## src/rtl/operand_forward_unit.sv

```systemverilog
// operand_forward_unit
// Operand forwarding and load-use hazard unit for the instruction in ID that is
// about to issue into EX. A shadow pipeline of FWD_DEPTH entries tracks the
// register writes in flight (entry 0 = EX, entry k = k stages after EX). For each
// source operand, the unit picks the youngest matching in-flight result, or the
// register-file data when nothing matches. It stalls issue while a needed load
// result does not exist yet.
//
// Ports:
//   clk, rst      rising-edge clock; asynchronous active-high reset
//   id_valid      ID holds a valid instruction requesting issue
//   id_rs         source register addresses, src i at [i*RA_W +: RA_W]
//   id_rs_used    per-source read enable
//   id_rdata      register-file read data per source
//   id_rd         destination register of the ID instruction
//   id_reg_write  ID instruction writes rd
//   id_is_load    ID instruction is a load
//   stage_data    result of the instruction in entry k at [k*XLEN +: XLEN]
//   flush         kill the ID instruction (entry 0 receives a bubble)
//   op_data       resolved operand per source (combinational)
//   fwd_sel       per source: 0 = register file, k+1 = entry k (combinational)
//   stall         hold ID and PC this cycle (combinational)
//   stall_cnt     saturating count of stalled cycles (registered)
module operand_forward_unit #(
   parameter int XLEN      = 32,
   parameter int RA_W      = 5,
   parameter int NUM_SRC   = 2,
   parameter int FWD_DEPTH = 3,
   parameter int LOAD_LAT  = 1,
   parameter int SEL_W     = $clog2(FWD_DEPTH + 1)
) (
   input  logic                      clk,
   input  logic                      rst,
   input  logic                      id_valid,
   input  logic [NUM_SRC*RA_W-1:0]   id_rs,
   input  logic [NUM_SRC-1:0]        id_rs_used,
   input  logic [NUM_SRC*XLEN-1:0]   id_rdata,
   input  logic [RA_W-1:0]           id_rd,
   input  logic                      id_reg_write,
   input  logic                      id_is_load,
   input  logic [FWD_DEPTH*XLEN-1:0] stage_data,
   input  logic                      flush,
   output logic [NUM_SRC*XLEN-1:0]   op_data,
   output logic [NUM_SRC*SEL_W-1:0]  fwd_sel,
   output logic                      stall,
   output logic [31:0]               stall_cnt
);

   // Shadow pipeline entries
   logic [FWD_DEPTH-1:0] ent_valid_r;
   logic [FWD_DEPTH-1:0] ent_wr_r;
   logic [FWD_DEPTH-1:0] ent_ld_r;
   logic [RA_W-1:0]      ent_rd_r [FWD_DEPTH];

   logic [NUM_SRC-1:0]   found_s;
   logic [NUM_SRC-1:0]   blocked_s;
   logic                 issue_s;

   // Per-source operand selection: youngest matching entry wins; a load that is
   // too young to have its data blocks the source, even if older entries match
   always_comb begin
      found_s   = '0;
      blocked_s = '0;
      fwd_sel   = '0;
      op_data   = id_rdata;
      for (int i = 0; i < NUM_SRC; i++) begin
         for (int k = 0; k < FWD_DEPTH; k++) begin
            if (!found_s[i] && ent_valid_r[k] && ent_wr_r[k] &&
                (ent_rd_r[k] == id_rs[i*RA_W +: RA_W]) &&
                (id_rs[i*RA_W +: RA_W] != {RA_W{1'b0}}) && id_rs_used[i]) begin
               found_s[i] = 1'b1;
               if (ent_ld_r[k] && (k < LOAD_LAT)) begin
                  blocked_s[i] = 1'b1;
               end else begin
                  fwd_sel[i*SEL_W +: SEL_W] = SEL_W'(k + 1);
                  op_data[i*XLEN +: XLEN]   = stage_data[k*XLEN +: XLEN];
               end
            end else begin
               found_s[i] = found_s[i];
            end
         end
      end
   end

   assign stall   = id_valid && !flush && (|blocked_s);
   assign issue_s = id_valid && !stall && !flush;

   // Shadow pipeline advance: entry 0 takes the issuing instruction or a bubble,
   // older entries shift every cycle regardless of stall
   always_ff @(posedge clk or posedge rst) begin
      if (rst) begin
         ent_valid_r <= '0;
         ent_wr_r    <= '0;
         ent_ld_r    <= '0;
         for (int k = 0; k < FWD_DEPTH; k++) begin
            ent_rd_r[k] <= {RA_W{1'b0}};
         end
      end else begin
         for (int k = 1; k < FWD_DEPTH; k++) begin
            ent_valid_r[k] <= ent_valid_r[k-1];
            ent_wr_r[k]    <= ent_wr_r[k-1];
            ent_ld_r[k]    <= ent_ld_r[k-1];
            ent_rd_r[k]    <= ent_rd_r[k-1];
         end
         if (issue_s) begin
            ent_valid_r[0] <= 1'b1;
            ent_rd_r[0]    <= id_rd;
            ent_wr_r[0]    <= id_reg_write && (id_rd != {RA_W{1'b0}});
            ent_ld_r[0]    <= id_is_load;
         end else begin
            ent_valid_r[0] <= 1'b0;
            ent_rd_r[0]    <= {RA_W{1'b0}};
            ent_wr_r[0]    <= 1'b0;
            ent_ld_r[0]    <= 1'b0;
         end
      end
   end

   // Saturating stall-cycle counter
   always_ff @(posedge clk or posedge rst) begin
      if (rst) begin
         stall_cnt <= 32'd0;
      end else if (stall && (stall_cnt != 32'hFFFF_FFFF)) begin
         stall_cnt <= stall_cnt + 32'd1;
      end else begin
         stall_cnt <= stall_cnt;
      end
   end

endmodule

```

## config.mk

```make
export PLATFORM = ihp-sg13g2
export DESIGN_NAME = operand_forward_unit
export DESIGN_NICKNAME = d
export VERILOG_FILES = /design/src/rtl/operand_forward_unit.sv
export SDC_FILE = /design/constraint.sdc
export NUM_CORES = 1
export LEC_CHECK = 0
export BUFFER_PORTS_ARGS = -buffer_cell sg13g2_buf_2
export CAP_MARGIN = 20
export CORE_ASPECT_RATIO = 1.5
export CORE_UTILIZATION = 47
export CTS_BUF_LIST = sg13g2_buf_8 sg13g2_buf_16
export DETAILED_ROUTE_END_ITERATION = 10
export GPL_TIMING_DRIVEN = 0
export HOLD_SLACK_MARGIN = 0.06
export PLACE_DENSITY = 0.83
export SKIP_LAST_GASP = 1
export SLEW_MARGIN = 20
export SYNTH_ARGS = -nofsm -noshare
export SYNTH_HDL_FRONTEND = slang
export SYNTH_SLANG_ARGS = --single-unit
```

## constraint.sdc

```tcl
create_clock -name clk -period 1.9 [get_ports clk]
set_input_delay 0.19 -clock clk [delete_from_list [all_inputs] [get_ports clk]]
set_output_delay 0.19 -clock clk [all_outputs]
set_load 0.02 [all_outputs]
```

==> results of run 1 <==
-- flip-flops by register name (all words and copies together), names as in the netlist --
name,cells
ent_ld_r,1
ent_rd_r,15
ent_valid_r,3
ent_wr_r,3
stall_cnt,32
-- worst max-delay path, stage by stage --
cell and delay, ns:
buf_2 0.09, or4_2 0.25, o21ai_1 0.14, buf_2 0.13, or4_1 0.11, buf_8 0.09
and2_1 0.16, buf_2 0.14, buf_4 0.13, nand2_1 0.06, nand2_1 0.06, buf_2 0.11
-- worst max path at each step --
stage / depth (start not counted) / start / endpoint / slack (ns)
finish: 12 / id_rs[8] / op_data[44] / 0.04
global route: 11 / ent_rd_r[13] / op_data[13] / -0.02
CTS: 12 / id_rs[8] / op_data[53] / -0.0005
detailed placement: 12 / id_rs[8] / op_data[50] / -0.20
global placement: 11 / id_rs[8] / op_data[45] / -0.11
floorplan: 9 / id_rs[7] / op_data[44] / 0.28
-- synth_stat cells --
master    instances
buf_1            28
xnor2_1          39
and3_1            5
nor4_2            1
a22oi_1          63
nand2b_1          1
nand3b_1          2
nand3_1          14
and2_1           18
nor3_1            1
buf_4             3
mux2_1           67
buf_2             9
xor2_1           19
nand4_1          16
a21o_1            1
buf_8             1
a21oi_1           5
inv_1            10
a221oi_1          2
dfrbpq_1         54
o21ai_1           5
nor2b_1           1
nor2_1            6
and4_1            6
nand2_1         139
nor4_1            8
or4_2             1
or2_1             2
a21oi_2           1
or4_1             4
-- cell families (layout without fill, tap and decap cells) --
kind of cell | Yosys count | count (layout)
simple gates | 225 | 225
compound gates | 77 | 77
mux | 67 | 67
xor+xnor | 58 | 58
flops | 54 | 54
buf+inv | 51 | 390
-- area by class of cell --
class                   instances  share of cell area
inverters                      10             0.00479
clock inverters                 2            0.000958
flip-flops and latches         54               0.234
multi-input cells             427               0.425
clock buffers                   9              0.0187
plain buffers                  38              0.0418
repair buffers                331               0.275
-- where the power goes --
group          switching [mW]  total [mW]  internal (mW)
clock network           0.259       0.611          0.352
logic                   0.200       0.408          0.208
registers             0.00905        1.57           1.56
-- stage by stage --
step,instance area (sq um),TNS [ns],hold slack (ns),utilization,power (mW)
floorplan,7860,0,0.193,-,1.74
global placement,10400,-0.900,0.195,0.640,1.96
detailed placement,10700,-5.25,0.200,0.656,1.97
CTS,11100,-0.000497,0.160,0.680,2.59
global route,11400,-0.158,0.157,0.697,2.66
finish,11400,0,0.171,0.697,2.59
-- repair_timing --
| action | CTS | global route |
|---|---|---|
| pin swaps | 5 | 19 |
| setup buffers | 5 | 7 |
| endpoints found under the setup margin | 64 | 66 |
| gates resized for setup | 40 | 40 |
-- layer usage --
metal / track usage / wire length, um
Metal2: 0.344 / 13400
Metal3: 0.172 / 11100
Metal4: 0.00310 / 2170
Metal5: 0 / 40
==> impl_metrics.tcl, run 1 <==
set metrics [dict create \
    yosysTopAreaCellShare 0.337 \
    layout-drive-gt1-share 0.411 \
    firstDrtPassIters 5 \
    worstSetupStartpointType "input port" \
    dp_cells 851 \
    hp-class "input port to flip-flop" \
    synth_top_area_cell "dfrbpq_1" \
    clock_latency_ns 0.17 \
    status "completed" \
    viasPerCell 6.30 \
    grt_overflow 0 \
    grt_pass1_vias 5078 \
    seq_area_frac_synth 0.337 \
    fin_cells 871 \
    tightest_slew_ns 0.349 \
    clockBufferDepth 2 \
    ant_nets 0 \
    max_freq_mhz 538 \
    multi_input_area_sq_mm 0.00483 \
    critical_path_peak_fanout 8 \
    fin_ws_ns 0.0411 \
    synth_xor_area_frac 0.107 \
    synth_cells 532 \
    required_ns 1.71 \
    fin_nets 1054 \
    maxSlewViolCount 0 \
    grtUsageTotal 0.124 \
    area_delta_synth_final_pct 44.5 \
    fin_skew_ns 0.00348 \
    grt_antenna_before_repair 0 \
    clock_sinks 54 \
    hold_end "ent_ld_r[0]" \
    period_minus_slack_ns 1.86 \
    synth_compound_area_frac 0.106 \
    initial_core_util 0.483 \
    synth_comb_area_leader "simple AND/OR/NAND/NOR gates" \
    synth-seq-cells 54 \
    drv_fanout 0 \
    hp-start "id_is_load" \
    cts-htree-levels 3 \
    dieArea_sq_mm 0.0272 \
    fp.dieW_um 141 \
    fin_crit_sh 0.978 \
    cellPowerDensity_mw_per_mm2 228 \
    power.leakage_nw 393 \
    cp-end-kind "output pin" \
    setup-violations-final 0 \
    postSynthAreaPerCell_sq_um 14.8 \
    rsz0062_at_grt "true" \
    num_vias 5491 \
    cp.arrival_ns 1.67 \
    first_iter_violations 495 \
    grt_max_degree 9 \
    yosys.area_share.simple 0.244 \
    pin_count 284 \
    place_congestion 0.589 \
    ff2ff_path_depth 10 \
    antenna_cells 0 \
    clkSlewWorstSetupHoldPaths_ns 0.03 \
    fillers 805 \
    peakVddDrop_mv 3.16 \
    maxCapViolations 0 \
    dp_hpwl_um 22400 \
    synth_nets 715 \
    hold_viol 0 \
    ys_types 31 \
    synth_area_sq_mm 0.00786 \
    ys_warn_count 1 \
    drt_wl_total_um 26800 \
    whs_path_depth 2 \
    r2r-start "ent_rd_r[12]" \
    place_ws_ns -0.204 \
    die_h_um 193 \
    cts_hold_buf 0 \
    mostFrequentLayoutCell "buf_2" \
    reg2reg_slack_ns 0.13 \
    cts_buffers 9 \
    crit_type "input port to output pin" \
    io_buffers 283 \
    grt_pass1_wl_um 37700 \
    muxShareOfSynthArea 0.155 \
    root_buffer "buf_8" \
    seq_area_sq_mm 0.00265 \
    tapCellCount 0 \
    drc 0 \
    post_drt_wl_per_cell_um 30.7 \
    final_cell_mix "buf_2 (312), nand2_1 (139), mux2_1 (67)" \
    core_sq_mm 0.0163 \
    slew-limit-headroom 0.861 \
    cts_tree "done" \
    rows 41 \
    r2r_end "stall_cnt[19]" \
    synth_top_cells_by_area "dfrbpq_1 (34%), mux2_1 (15%), nand2_1 (13%), a22oi_1 (8.7%), xnor2_1 (7.2%)" \
]
(Power assumes the default switching activity.)
==> run 2, diff against run 1 <==
Settings changed: MAX_ROUTING_LAYER set to Metal4, PLACE_DENSITY 0.83 to not set, PLACE_DENSITY_LB_ADDON set to 0.12, SLEW_MARGIN 20 to 10.
==> run 2 against run 1 <==
Effect of this change: sequential power barely moved; sequential cell count did not move; setup slack got worse by 0.038 ns; clock power rose by 2%; clock skew barely moved; critical endpoint is now op_data[62]; count of clock-buffer cells in the layout did not move.
==> impl_metrics.tcl, run 2 (synthesis gave the netlist of run 1 again) <==
set metrics [dict create \
    grt_pass1_wl_um 37400 \
    place_congestion 0.712 \
    cts-htree-levels 3 \
    wl_metal4_um 1030 \
    largest_reg_flops 32 \
    fin_crit_sh 0.998 \
    fin_nets 1050 \
    hp-start "id_is_load" \
    rows 41 \
    cts_buffers 9 \
    area_delta_synth_final_pct 44.0 \
    io_buffers 283 \
    viasPerCell 5.94 \
    pin_count 284 \
    final_cell_mix "buf_2 (303), nand2_1 (139), mux2_1 (67)" \
    cp-end-kind "output pin" \
    fp.dieW_um 141 \
    required_ns 1.71 \
    clock_latency_ns 0.18 \
    worstSetupStartpointType "input port" \
    fin_ws_ns 0.00349 \
    setup_tns_ns 0 \
    root_buffer "buf_8" \
    post_drt_wl_per_cell_um 30.2 \
    mostFrequentLayoutCell "buf_2" \
    fin_skew_ns 0.00350 \
    drt-metal2-wl_um 13900 \
    initial_core_util 0.483 \
    maxCapViolations 0 \
    r2r-start "ent_rd_r[11]" \
    routed-wl-metal3_um 11300 \
    layout-drive-gt1-share 0.412 \
    setup-violations-final 0 \
    hold_viol 0 \
    critical_path_peak_fanout 8 \
    cp-startpoint "id_rs[8]" \
    ant_nets 0 \
    tapCellCount 0 \
    reg.largest.list "stall_cnt x32, ent_rd_r x15" \
    num_vias 5148 \
    dieArea_sq_mm 0.0272 \
    clkSlewWorstSetupHoldPaths_ns 0.03 \
    die_h_um 193 \
    tightest_slew_ns 0.320 \
    grt_overflow 0 \
    max_freq_mhz 527 \
    grt_max_degree 9 \
    place_ws_ns -0.247 \
    core_sq_mm 0.0163 \
    first_iter_violations 338 \
    drv_fanout 0 \
    drt_wl_total_um 26200 \
    grt_pass1_vias 5176 \
    hp-class "input port to flip-flop" \
    grt_antenna_before_repair 0 \
    drc 0 \
    grtUsageTotal 0.172 \
    period_minus_slack_ns 1.90 \
    dp_hpwl_um 22400 \
    peakVddDrop_mv 6.36 \
    cts_tree "done" \
    clockBufferDepth 2 \
    antenna_cells 0 \
    slew-limit-headroom 0.872 \
    cellPowerDensity_mw_per_mm2 229 \
    rsz0062_at_grt "true" \
    firstDrtPassIters 5 \
    cp.arrival_ns 1.71 \
    clock_sinks 54 \
    maxSlewViolCount 0 \
    power.leakage_nw 390 \
    top_register "stall_cnt" \
    status "completed" \
    crit_type "input port to output pin" \
]
## run 2: metrics by stage
| stage | hold slack, ns | instance area [sq um] | utilization | instances | total power [mW] |
|---|---|---|---|---|---|
| 2_1_floorplan | 0.193 | 7860 | - | 532 | 1.74 |
| 3_3_place_gp | 0.195 | 10400 | 0.640 | 815 | 1.96 |
| 3_5_place_dp | 0.198 | 10700 | 0.656 | 850 | 1.97 |
| 4_1_cts | 0.157 | 11000 | 0.677 | 862 | 2.59 |
| 5_1_grt | 0.157 | 11300 | 0.695 | 867 | 2.66 |
| 6_report | 0.167 | 11300 | 0.695 | 867 | 2.59 |
## run 2: what timing repair did
action | in CTS | in global routing
setup endpoints to repair | 61 | 78
setup buffers | 3 | 7
hold endpoints to repair | 0 | 0
resized for setup | 42 | 43
hold buffers | 0 | 0
pin swaps | 3 | 7
## run 2: area by class of cell
| cell class | count | area [sq um] |
|---|---|---|
| plain buffers | 37 | 419 |
| clock buffers | 9 | 212 |
| clock inverters | 2 | 10.9 |
| fillers | 834 | 4970 |
| inverters | 10 | 54.4 |
| multi-input cells | 427 | 4850 |
| flip-flops and latches | 54 | 2650 |
| repair buffers | 328 | 3120 |
## run 2: per-layer routing
| metal | up-vias | GRT usage | part of all wire |
|---|---|---|---|
| Metal5 | - | - | 0 |
| Metal4 | 0 | 0.00103 | 0.039 |
| Metal3 | 167 | 0.184 | 0.43 |
| Metal2 | 2397 | 0.328 | 0.53 |
| Metal1 | 2584 | - | - |
## run 2: power breakdown
part | switching [mW] | internal, mW | total (mW)
registers | 0.00836 | 1.56 | 1.57
clock network | 0.269 | 0.352 | 0.621
logic | 0.196 | 0.207 | 0.404
total | 0.473 | 2.12 | 2.59
## run 2: worst paths after layout
kind | endpoint | cells after the start | slack, ns
max | op_data[62] | 12 | 0.003
min | ent_ld_r[0] | 2 | 0.17
max reg2reg | stall_cnt[3] | 10 | 0.08
min reg2reg | ent_wr_r[2] | 0 | 0.21
max in group asynchronous | stall_cnt[1] | 5 | 0.98
min in group asynchronous | stall_cnt[21] | 3 | 0.42
## run 2: worst max-delay path, stage by stage
cell	delay, ns
buf_2	0.09
or4_2	0.25
o21ai_1	0.14
buf_2	0.13
or4_1	0.10
buf_4	0.10
and3_2	0.19
buf_2	0.11
buf_4	0.12
a21oi_1	0.04
a22oi_1	0.10
buf_2	0.13
==> run 3, diff against run 2 <==
Settings changed: CORE_ASPECT_RATIO 1.5 to 0.75.
==> run 3 against run 2 <==
Effect of this change: the flow now finishes with violations (setup timing); design area grew 5.6%; via count is 4.3% higher; worst hold slack improved by 0.0040 ns; non-clock buffer count is 24 higher; total power up 0.30%; setup slack worse by 0.076 ns; cell count rose by 2.8%; critical path type is now flip-flop to output pin; largest cell class unchanged; highest routed layer unchanged.
==> impl_metrics.tcl, run 3 (synthesis gave the netlist of run 1 again) <==
set metrics [dict create \
    fin_skew_ns 0.00335 \
    io_buffers 283 \
    core_sq_mm 0.0163 \
    power.leakage_nw 373 \
    reg.largest.list "stall_cnt x32, ent_rd_r x15" \
    clkSlewWorstSetupHoldPaths_ns 0.03 \
    cp-startpoint "ent_rd_r[12]" \
    critical_path_buf_inv_count 8 \
    fillers 771 \
    tapCellCount 0 \
    slowest_delay_ns 0.22 \
    fin_ws_ns -0.0721 \
    pin_count 284 \
    viasPerCell 6.03 \
    slowest_stage "or4_1" \
    tightest_slew_ns 0.260 \
    peakVddDrop_mv 3.12 \
    layout-drive-gt1-share 0.411 \
    place_congestion 0.670 \
    r2r_end "stall_cnt[3]" \
    hp-class "input port to flip-flop" \
    top_register "stall_cnt" \
    dp_hpwl_um 22600 \
    area_delta_synth_final_pct 52.1 \
    initial_core_util 0.482 \
    maxCapViolations 0 \
    grt_pass1_wl_um 38600 \
    r2r-start "ent_rd_r[12]" \
    cp-end-kind "output pin" \
    crit_type "flip-flop to output pin" \
    grt_antenna_before_repair 0 \
    grtUsageTotal 0.172 \
    firstDrtPassIters 4 \
    drv_fanout 0 \
    hold_viol 0 \
    ff2ff_path_depth 12 \
    dieArea_sq_mm 0.0271 \
    antenna_cells 0 \
    ant_nets 0 \
    num_vias 5370 \
    fin_crit_sh 1.04 \
    setup-violations-final 27 \
    whs_path_depth 2 \
    clockBufferDepth 2 \
    crit_chain "xnor2_1, nand4_1, buf_2, or4_1, buf_8, buf_8, buf_1, o21ai_1, buf_2, buf_8, buf_1, a22oi_1, nand2_1, buf_2" \
    clock_latency_ns 0.17 \
    grt_pass1_vias 5364 \
    grt_max_degree 9 \
    critical_path_peak_fanout 4 \
    fin_nets 1074 \
    final_cell_mix "buf_2 (291), nand2_1 (135), mux2_1 (67)" \
    clock_sinks 54 \
    slew-limit-headroom 0.896 \
    violations "setup timing" \
    worstSetupStartpointType "flip-flop" \
    cellPowerDensity_mw_per_mm2 217 \
    place_ws_ns -0.197 \
    worstSetupPathDepth 14 \
    fin_util 0.733 \
    post_drt_wl_per_cell_um 30.8 \
    mostFrequentLayoutCell "buf_2" \
    cts_tree "done" \
    cp_top_family "buffers and inverters" \
    rsz0062_at_grt "true" \
    fp.dieW_um 184 \
    cp.arrival_ns 1.78 \
    first_iter_violations 322 \
    cts-htree-levels 3 \
    status "finished with violations" \
    maxSlewViolCount 0 \
    endpoint "op_data[33]" \
    period_minus_slack_ns 1.97 \
    die_h_um 147 \
    drt_wl_total_um 27400 \
    drc 0 \
    largest_reg_flops 32 \
    reg2reg_slack_ns 0.11 \
    root_buffer "buf_8" \
    grt_overflow 0 \
    rows 29 \
    max_freq_mhz 507 \
    cts_buffers 9 \
    required_ns 1.71 \
]
[run 3: worst min path at each step]
stage	startpoint	endpoint	slack, ns
global route	id_rd[2]	ent_rd_r[12]	0.15
global placement	ent_valid_r[1]	ent_valid_r[2]	0.20
CTS	id_rd[0]	ent_rd_r[10]	0.16
floorplan	ent_valid_r[1]	ent_valid_r[2]	0.19
detailed placement	ent_wr_r[1]	ent_wr_r[2]	0.20
finish	id_rd[2]	ent_rd_r[12]	0.17
[run 3: layout make-up]
class                      instances  area, sq um  share of cell area
clock buffer                       9          212              0.0178
buffer                            38          564              0.0472
inverter                          10         54.4             0.00455
sequential                        54         2650               0.222
multi-input combinational        427         4870               0.408
clock inverter                     2         10.9            0.000910
timing repair buffer             351         3590               0.300
[run 3: layer usage]
metal	vias up	GRT usage	wire, um
Metal4	0	0.00731	1850
Metal3	256	0.205	12400
Metal1	2630	-	-
Metal2	2484	0.293	13200
Metal5	-	-	0
[run 3: power by group]
part	switching [mW]	internal [mW]	total [mW]
clock network	0.257	0.352	0.609
registers	0.00827	1.56	1.57
logic	0.206	0.217	0.422
total	0.471	2.13	2.60
[run 3: repair_timing]
| action | 4_1_cts | 5_1_grt |
|---|---|---|
| resized for setup | 31 | 90 |
| pin swaps | 2 | 59 |
| setup endpoints to repair | 62 | 75 |
| hold buffers | 0 | 0 |
| setup buffers | 9 | 25 |
[run 3: through the flow]
| stage | instance area, sq um | hold slack, ns | setup TNS [ns] | power (mW) | cells |
|---|---|---|---|---|---|
| 4_1_cts | 11100 | 0.158 | -0.0378 | 2.59 | 870 |
| 5_1_grt | 12000 | 0.152 | -5.86 | 2.68 | 891 |
| 3_3_place_gp | 10400 | 0.196 | -0.714 | 1.96 | 815 |
| 3_5_place_dp | 10700 | 0.196 | -5.61 | 1.97 | 850 |
| 6_report | 12000 | 0.171 | -1.02 | 2.60 | 891 |
| 2_1_floorplan | 7860 | 0.193 | 0 | 1.74 | 532 |
